$ cat src/rtl/ps2_key_tracker.sv
// PS/2 Set-2 key tracker: decodes make/break/E0 sequences, keeps a held-key table, emits key events.
// Optional build macro PS2_KT_REPEAT_EN: typematic repeats of held keys also produce make events.
module ps2_key_tracker #(
    parameter int NUM_SLOTS      = 4,
    parameter int PREFIX_TIMEOUT = 50000
) (
    input  logic                             CLOCK_50,
    input  logic                             reset,
    input  logic [7:0]                       rx_data,
    input  logic                             rx_valid,
    input  logic                             clear_ovf,
    output logic                             evt_valid,
    output logic [8:0]                       evt_code,
    output logic                             evt_make,
    output logic [9*NUM_SLOTS-1:0]           slot_code,
    output logic [NUM_SLOTS-1:0]             slot_valid,
    output logic [$clog2(NUM_SLOTS+1)-1:0]   held_count,
    output logic                             ovf,
    output logic [7:0]                       last_code
);

    localparam int CW = $clog2(NUM_SLOTS + 1);
    localparam int TW = (PREFIX_TIMEOUT > 1) ? $clog2(PREFIX_TIMEOUT) : 1;
    localparam int IW = (NUM_SLOTS > 1) ? $clog2(NUM_SLOTS) : 1;
    localparam logic [TW-1:0] CNT_MAX = TW'((PREFIX_TIMEOUT > 0) ? PREFIX_TIMEOUT - 1 : 0);
`ifdef PS2_KT_REPEAT_EN
    localparam logic REPEAT_EMIT = 1'b1;
`else
    localparam logic REPEAT_EMIT = 1'b0;
`endif

    typedef enum logic [1:0] {S_IDLE, S_EXT, S_BRK, S_EXT_BRK} state_t;

    state_t                        r_state;
    state_t                        w_state_nxt;
    logic [TW-1:0]                 r_cnt;
    logic                          r_evt_valid;
    logic [8:0]                    r_evt_code;
    logic                          r_evt_make;
    logic [NUM_SLOTS-1:0][8:0]     r_slot_code;
    logic [NUM_SLOTS-1:0]          r_slot_valid;
    logic [CW-1:0]                 r_held;
    logic                          r_ovf;
    logic [7:0]                    r_last;

    logic                          w_timeout;
    logic                          w_evt;
    logic                          w_ext;
    logic                          w_make;
    logic                          w_ignored;
    logic [8:0]                    w_key;
    logic [NUM_SLOTS-1:0]          w_hit;
    logic                          w_any_free;
    logic [IW-1:0]                 w_free_idx;
    logic [NUM_SLOTS-1:0][8:0]     w_code_nxt;
    logic [NUM_SLOTS-1:0]          w_valid_nxt;
    logic [CW-1:0]                 w_held_nxt;
    logic                          w_ovf_set;
    logic                          w_emit;

    assign w_timeout = (PREFIX_TIMEOUT != 0) && (r_state != S_IDLE) && (r_cnt == CNT_MAX);
    assign w_ignored = (rx_data == 8'hAA) || (rx_data == 8'hFA) || (rx_data == 8'hFE) ||
                       (rx_data == 8'hEE) || (rx_data == 8'h00) || (rx_data == 8'hFF) ||
                       (rx_data == 8'hE1);
    assign w_key     = {w_ext, rx_data};

    // Prefix FSM next state and decoded key event
    always_comb begin
        w_state_nxt = r_state;
        w_evt       = 1'b0;
        w_ext       = 1'b0;
        w_make      = 1'b0;
        if (rx_valid) begin
            case (r_state)
                S_IDLE: begin
                    if (rx_data == 8'hE0) begin
                        w_state_nxt = S_EXT;
                    end else if (rx_data == 8'hF0) begin
                        w_state_nxt = S_BRK;
                    end else if (w_ignored) begin
                        w_state_nxt = S_IDLE;
                    end else begin
                        w_evt  = 1'b1;
                        w_make = 1'b1;
                    end
                end
                S_EXT: begin
                    if (rx_data == 8'hF0) begin
                        w_state_nxt = S_EXT_BRK;
                    end else if (rx_data == 8'hE0) begin
                        w_state_nxt = S_EXT;
                    end else begin
                        w_evt       = 1'b1;
                        w_ext       = 1'b1;
                        w_make      = 1'b1;
                        w_state_nxt = S_IDLE;
                    end
                end
                S_BRK: begin
                    w_evt       = 1'b1;
                    w_state_nxt = S_IDLE;
                end
                S_EXT_BRK: begin
                    w_evt       = 1'b1;
                    w_ext       = 1'b1;
                    w_state_nxt = S_IDLE;
                end
                default: w_state_nxt = S_IDLE;
            endcase
        end else if (w_timeout) begin
            w_state_nxt = S_IDLE;
        end else begin
            w_state_nxt = r_state;
        end
    end

    // Held-key table lookup, lowest free slot search and next table contents
    always_comb begin
        w_any_free  = 1'b0;
        w_free_idx  = '0;
        w_code_nxt  = r_slot_code;
        w_valid_nxt = r_slot_valid;
        w_ovf_set   = 1'b0;
        w_emit      = 1'b0;
        w_held_nxt  = '0;
        for (int i = 0; i < NUM_SLOTS; i++) begin
            w_hit[i] = r_slot_valid[i] && (r_slot_code[i] == w_key);
        end
        for (int i = NUM_SLOTS - 1; i >= 0; i--) begin
            if (!r_slot_valid[i]) begin
                w_any_free = 1'b1;
                w_free_idx = IW'(i);
            end else begin
                w_any_free = w_any_free;
            end
        end
        if (w_evt) begin
            if (!w_make) begin
                w_valid_nxt = r_slot_valid & ~w_hit;
                w_emit      = 1'b1;
            end else if (|w_hit) begin
                w_emit = REPEAT_EMIT;
            end else if (w_any_free) begin
                w_code_nxt[w_free_idx]  = w_key;
                w_valid_nxt[w_free_idx] = 1'b1;
                w_emit                  = 1'b1;
            end else begin
                w_ovf_set = 1'b1;
                w_emit    = 1'b1;
            end
        end else begin
            w_emit = 1'b0;
        end
        for (int i = 0; i < NUM_SLOTS; i++) begin
            w_held_nxt = w_held_nxt + CW'(w_valid_nxt[i]);
        end
    end

    // FSM state and prefix timeout counter
    always_ff @(posedge CLOCK_50 or posedge reset) begin
        if (reset) begin
            r_state <= S_IDLE;
            r_cnt   <= '0;
        end else begin
            r_state <= w_state_nxt;
            if (rx_valid || (r_state == S_IDLE) || w_timeout) begin
                r_cnt <= '0;
            end else begin
                r_cnt <= r_cnt + TW'(1);
            end
        end
    end

    // Registered event outputs, table, overflow flag and raw byte
    always_ff @(posedge CLOCK_50 or posedge reset) begin
        if (reset) begin
            r_evt_valid  <= 1'b0;
            r_evt_code   <= 9'h000;
            r_evt_make   <= 1'b0;
            r_slot_code  <= '0;
            r_slot_valid <= '0;
            r_held       <= '0;
            r_ovf        <= 1'b0;
            r_last       <= 8'h00;
        end else begin
            r_evt_valid  <= w_emit;
            if (w_emit) begin
                r_evt_code <= w_key;
                r_evt_make <= w_make;
            end
            r_slot_code  <= w_code_nxt;
            r_slot_valid <= w_valid_nxt;
            r_held       <= w_held_nxt;
            if (w_ovf_set) begin
                r_ovf <= 1'b1;
            end else if (clear_ovf) begin
                r_ovf <= 1'b0;
            end
            if (rx_valid) begin
                r_last <= rx_data;
            end
        end
    end

    assign evt_valid  = r_evt_valid;
    assign evt_code   = r_evt_code;
    assign evt_make   = r_evt_make;
    assign slot_code  = r_slot_code;
    assign slot_valid = r_slot_valid;
    assign held_count = r_held;
    assign ovf        = r_ovf;
    assign last_code  = r_last;

endmodule

$ cat config.mk
export PLATFORM = asap7
export DESIGN_NAME = ps2_key_tracker
export DESIGN_NICKNAME = d
export VERILOG_FILES = /design/src/rtl/ps2_key_tracker.sv
export SDC_FILE = /design/constraint.sdc
export NUM_CORES = 1
export LEC_CHECK = 0
export ABC_AREA = 1
export BUFFER_PORTS_ARGS = -buffer_cell BUFx2_ASAP7_75t_R
export CORE_ASPECT_RATIO = 0.5
export CORE_MARGIN = 1.2
export CORE_UTILIZATION = 60
export CORNER = BC
export DETAILED_ROUTE_END_ITERATION = 12
export GPL_ROUTABILITY_DRIVEN = 0
export PLACE_DENSITY_LB_ADDON = 0.05
export SLEW_MARGIN = 15
export SYNTH_ARGS = -nofsm -noshare
export SYNTH_HDL_FRONTEND = slang
export SYNTH_SLANG_ARGS = --single-unit
$ cat constraint.sdc
# times in ps, capacitances in fF
create_clock -name CLOCK_50 -period 1160 [get_ports CLOCK_50]
set_clock_uncertainty 10 [all_clocks]
set_input_delay 232 -clock CLOCK_50 [delete_from_list [all_inputs] [get_ports CLOCK_50]]
set_output_delay 232 -clock CLOCK_50 [all_outputs]
set_load 1 [all_outputs]
Word level (Yosys, flattened, before mapping)
Cells that the tools add are included.

Logic and storage cells: 109. Latch bits: 0. Bits of input ports: 12. Bits in registers: 81. Memories: 0. Bits in writable memories: 0. Bits in read-only memories: 0.

Divide/modulo/power cells: 0. Equal/unequal tests: 17. Shifts and indexed selects: 0. $lt $le $gt $ge: 2. Reductions and logical operators: 23. Bitwise operators: 4. Add/sub/neg operators: 4. $mul: 0. Muxes and demuxes: 46.

Operator list (count): 8-bit == test (second input constant) (8); 36-bit bitwise mux (1); 9-bit == test (4); 1-bit two-way mux (23); 2-bit two-way mux (10); 9-bit demux with 2-bit select (1); 16-bit by 1-bit adder with 16-bit output (second input constant) (1); 16-bit == test (second input constant) (1); 16-bit two-way mux (1); 4-bit two-way mux (4); 9-bit two-way mux (1); 8-bit zero test (1); 1-bit logical OR (8); 1-bit logical AND (6); 2-bit case mux with 3 select lines (1); 2-bit nonzero test (3); 5-bit inequality test (second input constant) (1); 4-bit AND (1); 2-bit == test (second input constant) (2); 4-bit inverter (1); 4-bit OR (1); 1-bit case mux with 2 select lines (2); 4-bit AND reduction (1); 4-bit OR reduction (1); other kinds (12) (12).

Logic depth before layout (Yosys ltp)
Gate-level depths: netlist (run 1).

Word-level depth: 17. Mapped depth: 19. Depth with buffers taken out: 17.

Least setup slack after synthesis (run 1)
Ideal clock, no wire load.

Path kind: in2reg. Start: input port rx_data[2]. End: register r_held[1], in the netlist held_count[1]. Data arrival time: 543.3 ps. Buffers on the path: 2. Required time: 1134.9 ps. Setup time: 15.1 ps. Stages: 18. Path slack: 591.7 ps. Path through: BUFx4f > NOR2x1 > NAND2x1 > AOI21x1 > AOI21x1 > NOR2x1 > INVx1 > NAND2x1 > OAI21x1 > NOR2x2 > NAND2x2 > INVx2 > BUFx3 > AOI21x1 > FAx1 > INVx1 > OAI21x1 > NAND2x1.

Longest elaborated chain between the ends: 17. Elaborated cells on any way between the ends: 43. Those cells by class: add/sub: 3; eq/ne: 12; mux: 14; bitwise: 2; reduce/logical: 12.

RTL lines: from (decl) (line 9) `input logic [7:0] rx_data,`; branches (longest 13 deep; another with 9-bit == test); 4-bit two-way mux * (line 137) `if (w_evt) begin`; 1-bit by 1-bit adder with 2-bit output (line 155) `w_held_nxt = w_held_nxt + CW'(w_valid_nxt[i]);`; 2-bit by 1-bit adder with 3-bit output (line 155); 3-bit by 1-bit adder with 3-bit output * (line 155); named net w_held_nxt[1] (line 57) `logic [CW-1:0] w_held_nxt;`; to (signal assigned) (line 193) `r_held <= w_held_nxt;`; to (decl) (line 42) `logic [CW-1:0] r_held;`.

Mark *: on every way through the listed nets, which the timed path passes. A chain may end at the register's enable or synchronous reset.

Final worst setup path (run 1)
Start: input port rx_data[6]. End: register r_held[1], in the netlist held_count[1].

The elaborated chain is that of the path after synthesis.

==> flow_metrics.py, run 1 <==
metrics = {
    "detailed_routing": {
        "drtPass1Iterations": 3,
        "first_iter_violations": 70,
        "antenna_left": 0,
        "wl_m4_um": 161,
        "wl_m2_um": 590,
        "top_layer_used": "M5",
        "wl_m3_um": 658,
        "vias": 4910,
        "viasPerCell": 6.58,
        "wire_per_inst_um": 1.94,
        "wl_mm": 1.45,
        "drcViolationCount": 0,
    },
    "power": {
        "power_leakage_nw": 44.3,
        "ir_worst_vdd_mv": 0.678,
        "total_power_w": 0.000190,
        "p_per_area_nw_per_um2": 2310,
    },
    "hold_path": {
        "hold_path.class": "flop to flop",
    },
    "worst_setup_path": {
        "crit_slowest_cell": "FAx1",
        "crit_family": "simple AND/OR/NAND/NOR gates",
        "startpoint_type": "primary input",
        "cp-end-kind": "flop",
        "critical_path_required_ps": 1184,
        "crit_path_max_incr_delay_ps": 74,
        "cp_max_fo": 14,
        "arrival_ps": 622,
        "critPathBufInv": 5,
        "critical_path_class": "primary input to flop",
        "crit_chain": "BUFx2 -> INVx2 -> NOR2x1 -> NAND2x1 -> AOI21x1 -> AOI21x1 -> NOR2x1 -> INVx1 -> NAND2x1 -> OAI21x1 -> NOR2x2 -> NAND2x2 -> INVx2 -> AOI21x1 -> FAx1 -> INVx1 -> OAI21x1 -> NAND2x1",
    },
    "sta": {
        "fin_crit_ps": 598,
        "rsz0062_at_grt": "no",
        "slew_viol_final": 0,
        "worst_hold_slack_ps": 29.3,
        "fin_crit_sh": 0.516,
        "finalSetupViolations": 0,
        "tns_ps": 0,
        "hold_violations": 0,
        "worst-slew-pin-transition_ps": 174,
        "fmax_mhz": 1670,
        "slew_headroom": 0.455,
    },
    "yosys": {
        "ys_warn_count": 1,
        "syn_area_sq_um": 72.1,
        "avgSynthCellArea_sq_um": 0.134,
        "synth_seq_cells": 81,
        "yosysTopAreaCell": "DFFASRHQNx1",
        "netlist_top_cells_area": "DFFASRHQNx1 (43%), NAND2x1 (7.9%), NOR2x1 (7.4%), INVx1 (6.7%), OAI21x1 (5.2%)",
        "yosysSeqAreaShare": 0.426,
        "synthDominantCellAreaShare": 0.426,
        "syn_inst": 540,
        "synth_cell_type_count": 33,
    },
    "placed_design": {
        "place_hpwl_mm": 1.11,
        "portBuffers": 74,
    },
    "layout": {
        "register_area_sq_um": 30.7,
        "fin_nets": 698,
        "layout-area-overhead-vs-synth_pct": 14.1,
        "drive_gt1_frac": 0.248,
        "multi_input_comb_area_sq_um": 34.1,
        "fillers": 682,
        "n_antenna_cell": 0,
    },
    "die": {
        "die-area_sq_um": 182,
        "die_x_um": 17.9,
        "io_pins": 75,
        "start_util": 0.618,
        "fp.coreArea_sq_um": 117,
        "rows": 28,
        "fp.dieH_um": 10.2,
    },
    "clocking": {
        "post_cts_resized": 0,
        "cts_buffer_depth": 2,
        "insertion_delay_ps": 49,
        "cts_root_buf": "BUFx4",
        "cts_tree": "built",
        "ctsHoldBuffers": 0,
        "cts_buffers": 9,
        "cts_htree_levels": 3,
        "cts_setup_buffers": 0,
        "clkSinkCount": 81,
        "cts.reportedPaths.clkPinSlew_ps": 20,
    },
    "status": {
        "status": "completed",
    },
    "job": {
        "max_cap_viol_count": 0,
    },
    "global_routing": {
        "grt_pass1_wl_mm": 2.29,
        "grt_pass1_vias": 4477,
        "grt_use_total": 0.101,
        "grt_max_degree": 63,
        "grt.overflow.total": 0,
    },
}
==> flip-flops by register name, summed over array words and instances (netlist names), 2 cells and up <==
signal	cells
slot_code	36
r_state	2
last_code	8
r_cnt	16
evt_code	9
held_count	3
slot_valid	4
==> final cells by class <==
cell class / count / area share
inverters: 114 / 0.0617
multi-input cells: 323 / 0.415
flip-flops and latches: 81 / 0.373
well taps: 56 / 0.0199
clock inverters: 5 / 0.00567
repair buffers: 75 / 0.0667
tie cells: 81 / 0.0431
clock buffers: 11 / 0.0149
==> worst paths after layout <==
check                      cells past startpoint            end        from  slack [ps]
max in group asynchronous                      3  slot_code[35]       reset         851
setup reg to reg                              15  held_count[1]  r_state[0]         752
hold / removal                                 1       evt_make    evt_make          29
hold reg to reg                                1       evt_make    evt_make          29
setup / recovery                              18  held_count[1]  rx_data[6]         562
min in group asynchronous                      2  slot_code[12]       reset         183
==> cells in the mapped netlist <==
master       instances
NOR2x2               4
OA211x2              1
INVx1              110
AND2x2              10
NAND3x1              7
TIEHIx1              1
OR4x1                4
NOR2x1              61
AOI21x1              8
INVx3                1
NAND2x2              5
DFFASRHQNx1         81
OAI22x1              1
INVx2                3
BUFx3                3
AND3x1              30
NAND2x1             65
OR5x1                3
BUFx4f               2
AOI22x1              2
AO22x1               1
OAI21x1             32
BUFx2                9
OA21x2              21
BUFx6f               7
AO21x1              25
AND2x4               1
NOR3x1               5
AND4x1               1
FAx1                 1
XNOR2x2             19
XOR2x2              14
OR3x1                2
==> cells by family after synthesis <==
kind of cell,share of synthesized area
and+or+nand+nor,0.263
buffers and inverters,0.100
AOI/OAI and AO/OA,0.134
DFF,0.426
xor gates and xnor gates,0.0734
adders and majority gates,0.00283
other,0.000607
==> where the power goes <==
group          switching [W]  total [W]  internal, W
combinational      0.0000222  0.0000397    0.0000175
sequential        0.00000417  0.0000822    0.0000780
clock              0.0000400  0.0000685    0.0000285
==> metal layers <==
| metal | global-route usage | up-vias |
|---|---|---|
| M3 | 0.191 | 318 |
| M7 | 0 | - |
| M1 | - | 1853 |
| M4 | 0.0257 | 51 |
| M5 | 0.0228 | 0 |
| M6 | 0 | 0 |
| M2 | 0.255 | 2688 |
==> cell usage in the layout (no fill, tap or decap) <==
cell type / netlist / routed
AND2x2: 10 / 10
AND2x4: 1 / 1
AND3x1: 30 / 30
AND4x1: 1 / 1
AO21x1: 25 / 25
AO22x1: 1 / 1
AOI21x1: 8 / 8
AOI22x1: 2 / 2
BUFx12: 0 / 1
BUFx2: 9 / 75
BUFx3: 3 / 1
BUFx4: 0 / 9
DFFASRHQNx1: 81 / 81
FAx1: 1 / 1
INVx1: 110 / 109
INVx2: 3 / 4
INVx3: 1 / 2
INVx4: 0 / 1
INVx5: 0 / 3
NAND2x1: 65 / 65
NAND2x2: 5 / 5
NAND3x1: 7 / 7
NOR2x1: 61 / 61
NOR2x2: 4 / 4
NOR3x1: 5 / 5
OA211x2: 1 / 1
OA21x2: 21 / 21
OAI21x1: 32 / 32
OAI22x1: 1 / 1
OR3x1: 2 / 2
OR4x1: 4 / 4
OR5x1: 3 / 3
TIEHIx1: 1 / 81
XNOR2x2: 19 / 19
XOR2x2: 14 / 14
==> worst reg2reg max path, delay by kind of cell (launching register included) <==
| kind | cells | stage delay [ps] |
|---|---|---|
| simple gates | 6 | 100 |
| flops | 1 | 60 |
| fa+ha+maj | 1 | 74 |
| compound gates | 4 | 77 |
| buf+inv | 4 | 73 |
==> through the flow <==
step | util | setup WS (ps) | cell area [sq um] | std cells
global route | 0.704 | 547 | 82.2 | 746
finish | 0.704 | 562 | 82.2 | 746
detailed placement | 0.690 | 516 | 80.6 | 730
floorplan | - | 592 | 75.6 | 620
global placement | 0.690 | 525 | 80.6 | 730
CTS | 0.704 | 566 | 82.2 | 746
(Power assumes the default switching activity.)
==> run 2, diff against run 1 <==
--- a/config.mk
+++ b/config.mk
@@ -5,11 +5,11 @@
 export SDC_FILE = /design/constraint.sdc
 export NUM_CORES = 1
 export LEC_CHECK = 0
-export ABC_AREA = 1
+export ABC_AREA = 0
 export BUFFER_PORTS_ARGS = -buffer_cell BUFx2_ASAP7_75t_R
 export CORE_ASPECT_RATIO = 0.5
 export CORE_MARGIN = 1.2
-export CORE_UTILIZATION = 60
+export CORE_UTILIZATION = 53
 export CORNER = BC
 export DETAILED_ROUTE_END_ITERATION = 12
 export GPL_ROUTABILITY_DRIVEN = 0
==> constraint.sdc (replaced) <==
# times in ps, capacitances in fF
create_clock -name CLOCK_50 -period 510 [get_ports CLOCK_50]
set_clock_uncertainty 10 [all_clocks]
set_input_delay 102 -clock CLOCK_50 [delete_from_list [all_inputs] [get_ports CLOCK_50]]
set_output_delay 102 -clock CLOCK_50 [all_outputs]
set_load 1 [all_outputs]
==> flow_metrics.py, run 2 <==
metrics = {
    "clocking": {
        "insertion_delay_ps": 49,
        "cts_buffers": 9,
        "post_cts_resized": 0,
        "clkSinkCount": 81,
        "cts_htree_levels": 3,
        "ctsHoldBuffers": 0,
        "cts_setup_buffers": 0,
        "cts_root_buf": "BUFx4",
        "cts_buffer_depth": 2,
        "cts.reportedPaths.clkPinSlew_ps": 18,
        "cts_tree": "built",
    },
    "power": {
        "p_per_area_nw_per_um2": 4680,
        "ir_worst_vdd_mv": 1.72,
        "total_power_w": 0.000366,
        "power_leakage_nw": 41.9,
    },
    "sta": {
        "worst-slew-pin-transition_ps": 154,
        "fmax_mhz": 2370,
        "slew_headroom": 0.520,
        "finalSetupViolations": 0,
        "fin_crit_sh": 0.828,
        "fin_crit_ps": 422,
        "hold_violations": 0,
        "slew_viol_final": 0,
        "rsz0062_at_grt": "no",
        "tns_ps": 0,
    },
    "worst_setup_path": {
        "arrival_ps": 446,
        "cp-end-kind": "flop",
        "cp_max_fo": 15,
        "critical_path_class": "primary input to flop",
        "crit_path_max_incr_delay_ps": 46,
        "critical_path_required_ps": 534,
        "crit_slowest_cell": "FAx1",
        "startpoint_type": "primary input",
        "crit_chain": "BUFx2 -> OR4x1 -> OR3x1 -> AO21x1 -> AO211x2 -> AND4x1 -> NAND2x2 -> OA22x2 -> FAx1 -> AND2x2 -> AO22x1 -> XOR2x2",
    },
    "detailed_routing": {
        "drcViolationCount": 0,
        "vias": 4763,
        "first_iter_violations": 53,
        "viasPerCell": 7.06,
        "wl_m4_um": 137,
        "wl_m3_um": 631,
        "antenna_left": 0,
        "wl_mm": 1.38,
        "drtPass1Iterations": 4,
        "wl_m2_um": 568,
        "wire_per_inst_um": 2.05,
    },
    "layout": {
        "register_area_sq_um": 30.7,
        "largest_reg_flops": 36,
        "layout_common_cells": "DFFASRHQNx1 (81), TIEHIx1 (81), BUFx2 (76), INVx1 (73), AO21x1 (56)",
        "fin_nets": 625,
        "n_antenna_cell": 0,
        "drive_gt1_frac": 0.337,
        "fillers": 723,
        "final_cell_area_sq_um": 78.1,
        "multi_input_comb_area_sq_um": 31.4,
        "layout-area-overhead-vs-synth_pct": 15.4,
    },
    "placed_design": {
        "dpl_cell_area_sq_um": 76.6,
        "place_hpwl_um": 999,
        "portBuffers": 74,
    },
    "yosys": {
        "synthDominantCellAreaShare": 0.453,
        "syn_area_sq_um": 67.7,
        "synthTopCellsByCount": "DFFASRHQNx1 (81), INVx1 (74), AO21x1 (56)",
        "synth_cell_type_count": 39,
        "async_flop_share": 1.00,
        "ys_warn_count": 1,
        "yosysSeqAreaShare": 0.453,
        "post-synth-top-count-cell": "DFFASRHQNx1",
        "ys.flop_type": "DFFASRHQNx1",
        "synth_seq_cells": 81,
        "netlist_top_cells_area": "DFFASRHQNx1 (45%), XNOR2x2 (7.8%), AO21x1 (7.2%), OA21x2 (6.8%), INVx1 (4.8%)",
        "syn_inst": 467,
        "avgSynthCellArea_sq_um": 0.145,
        "yosysTopAreaCell": "DFFASRHQNx1",
    },
    "global_routing": {
        "grt_use_total": 0.0885,
        "grt.overflow.total": 0,
        "grt_pass1_wl_mm": 2.18,
        "grt_pass1_vias": 4165,
        "grt_max_degree": 45,
    },
    "die": {
        "die_x_um": 18.4,
        "fp.coreArea_sq_um": 125,
        "io_pins": 75,
        "die-area_sq_um": 191,
        "fp.dieH_um": 10.4,
        "rows": 29,
        "start_util": 0.543,
    },
    "status": {
        "status": "completed",
    },
    "hold_path": {
        "hold_path.class": "flop to flop",
    },
    "job": {
        "max_cap_viol_count": 0,
    },
}
[run 2: path summary, 6_finish.rpt]
kind,from,slack (ps),cells past startpoint,end
worst min register to register,evt_make,29,1,evt_make
worst min-delay path,evt_make,29,1,evt_make
worst max-delay path,rx_data[2],88,12,held_count[1]
min in group asynchronous,reset,69,2,last_code[5]
max in group asynchronous,reset,327,3,evt_code[1]
worst max register to register,r_state[1],127,11,held_count[1]
[run 2: worst max-delay path: cells and delay by family]
family          cells  cell delay, ps
xor+xnor            1              25
buf+inv             1              27
fa+ha+maj           1              46
compound gates      4              85
simple gates        5             152
[run 2: area by class of cell]
cell class,instances,share of cell area
Sequential cell,81,0.393
Timing Repair Buffer,80,0.0758
Inverter,74,0.0416
Clock buffer,12,0.0159
Multi-Input combinational cell,285,0.403
Tie cell,81,0.0453
Clock inverter,4,0.00429
Tap cell,58,0.0216
[run 2: cells by family after synthesis]
| family | synth area share |
|---|---|
| AO/OA/AOI/OAI | 0.218 |
| AND/OR/NAND/NOR | 0.155 |
| buffers and inverters | 0.0816 |
| flip-flops | 0.453 |
| XOR/XNOR | 0.0876 |
| adder cells (fa/ha/maj) | 0.00301 |
| other | 0.000646 |
[run 2: routing by layer]
layer  track usage  share of wire
M7               0              0
M6               0              0
M5          0.0223          0.032
M3           0.161           0.46
M4          0.0292          0.099
M2           0.222           0.41
[run 2: power by group]
group          internal (W)   total, W  leakage, nW  switching [W]
clock network     0.0000605   0.000145         1.17      0.0000849
registers          0.000156   0.000160         8.58     0.00000400
logic             0.0000250  0.0000602         32.2      0.0000351
[run 2: stage by stage]
stage          hold slack, ps  std cells  worst slack [ps]  utilization
2_1_floorplan            27.1        547              63.4            -
3_3_place_gp             28.8        659              48.5        0.614
3_5_place_dp             29.0        659              44.0        0.614
4_1_cts                  29.1        675              92.2        0.626
5_1_grt                  30.2        675              82.8        0.626
6_report                 29.4        675              88.0        0.626
==> run 3, diff against run 2 <==
==> constraint.sdc (replaced) <==
# times in ps, capacitances in fF
create_clock -name CLOCK_50 -period 380 [get_ports CLOCK_50]
set_clock_uncertainty 10 [all_clocks]
set_input_delay 76 -clock CLOCK_50 [delete_from_list [all_inputs] [get_ports CLOCK_50]]
set_output_delay 76 -clock CLOCK_50 [all_outputs]
set_load 1 [all_outputs]
==> flow_metrics.py, run 3 (synthesis gave the netlist of run 2 again) <==
metrics = {
    "status": {
        "status": "completed",
    },
    "placed_design": {
        "portBuffers": 74,
        "dpl_cell_area_sq_um": 80.2,
        "place_hpwl_mm": 1.10,
        "dp.cells": 697,
        "pre_cts_ws_ps": -29.4,
    },
    "die": {
        "start_util": 0.543,
        "fp.coreArea_sq_um": 125,
        "fp.dieH_um": 10.4,
        "die-area_sq_um": 191,
        "io_pins": 75,
        "rows": 29,
        "die_x_um": 18.4,
    },
    "power": {
        "clock_power_share": 0.426,
        "p_per_area_nw_per_um2": 6470,
        "total_power_w": 0.000531,
        "p_seq_frac": 0.404,
        "p_int_w": 0.000356,
        "p_comb_frac": 0.170,
        "power_leakage_nw": 46.5,
        "switching_power_w": 0.000175,
        "swShare": 0.330,
        "ir_worst_vdd_mv": 2.43,
    },
    "worst_setup_path": {
        "arrival_ps": 388,
        "cp-end-kind": "flop",
        "crit_path_end": "held_count[1]",
        "r2r-start": "slot_code[19]",
        "critical_path_required_ps": 404,
        "critical_path_class": "primary input to flop",
        "r2r_setup_slack_ps": 24,
        "startpoint_type": "primary input",
        "startpoint": "rx_data[1]",
        "cp_max_fo": 10,
        "regToRegEndpoint": "held_count[1]",
        "reg2reg_depth": 11,
    },
    "job": {
        "max_cap_viol_count": 0,
    },
    "clocking": {
        "cts.reportedPaths.clkPinSlew_ps": 20,
        "cts_setup_buffers": 0,
        "insertion_delay_ps": 48,
        "cts_buffers": 9,
        "cts_buffer_depth": 2,
        "clkSinkCount": 81,
        "cts_root_buf": "BUFx4",
        "ctsHoldBuffers": 0,
        "cts_htree_levels": 3,
        "post_cts_resized": 0,
        "cts_tree": "built",
    },
    "layout": {
        "layout-area-overhead-vs-synth_pct": 21.3,
        "drive_gt1_frac": 0.377,
        "final_cells": 713,
        "n_antenna_cell": 0,
        "final_cell_area_sq_um": 82.1,
        "layout_common_cells": "DFFASRHQNx1 (81), TIEHIx1 (81), BUFx2 (74), INVx1 (73), AO21x1 (56)",
        "fillers": 711,
        "largest_reg_flops": 36,
        "fin_nets": 663,
    },
    "sta": {
        "worst-slew-pin-transition_ps": 127,
        "fmax_mhz": 2750,
        "finalSetupViolations": 0,
        "slew_viol_final": 0,
        "fin_crit_ps": 364,
        "rsz0062_at_grt": "no",
        "hold_violations": 0,
        "slew_headroom": 0.604,
        "layout_setup_ws_ps": 15.9,
        "fin_crit_sh": 0.958,
        "worst_hold_slack_ps": 28.0,
    },
    "hold_path": {
        "min_path_cells": 1,
        "hold_path.class": "flop to flop",
    },
    "detailed_routing": {
        "wl_mm": 1.47,
        "first_iter_violations": 87,
        "drcViolationCount": 0,
        "vias": 4957,
        "wire_per_inst_um": 2.06,
        "antenna_left": 0,
        "drtPass1Iterations": 4,
        "viasPerCell": 6.95,
    },
    "global_routing": {
        "grt_pass1_wl_mm": 2.34,
        "grt_pass1_vias": 4505,
        "grt_max_degree": 55,
        "grt_use_total": 0.0948,
        "grt.overflow.total": 0,
    },
}
## run 3: worst min path at each step
stage / to / slack, ps / from
after detailed placement: evt_make / 28 / evt_make
final: evt_make / 28 / evt_make
after CTS: evt_make / 28 / evt_make
after floorplan: evt_make / 27 / evt_make
after global placement: evt_make / 28 / evt_make
after global routing: ovf / 28 / clear_ovf
## run 3: area by class of cell
class                      instances  area, sq um  area share
inverter                          74         3.25      0.0396
clock buffer                      12         1.50      0.0183
tap                               58         1.69      0.0206
multi-input combinational        285         31.5       0.383
tie                               81         3.54      0.0431
timing repair buffer             118         9.59       0.117
clock inverter                     4        0.394     0.00479
sequential                        81         30.7       0.374
## run 3: layer usage
layer / GRT usage / routed length [um] / vias to the layer above
M2: 0.241 / 617 / 2770
M4: 0.0266 / 130 / 58
M3: 0.177 / 684 / 294
M6: 0 / 0 / 0
M5: 0.0191 / 38 / 0
M7: 0 / 0 / -
M1: - / - / 1835
## run 3: metrics by stage
step,TNS (ps),util
finish,0,0.659
floorplan,-45.8,-
global route,0,0.659
CTS,0,0.659
global placement,-145,0.643
detailed placement,-230,0.643
## run 3: critical path, cell delays in order
cell	delay (ps)
BUFx2	25
XNOR2x2	30
OR4x1	24
OR5x1	38
AO211x2	19
AND4x1	22
NAND2x1	16
OA21x2	21
FAx1	46
AND2x2	23
AO22x2	19
XOR2x2	24
## run 3: power by group through the flow
stage                     registers, W   logic, W  clock network [W]
final                         0.000215  0.0000901           0.000226
after global routing          0.000215  0.0000952           0.000238
after CTS                     0.000215  0.0000903           0.000229
after detailed placement      0.000221  0.0000899                  0
after global placement        0.000221  0.0000896                  0
after floorplan               0.000221  0.0000646                  0
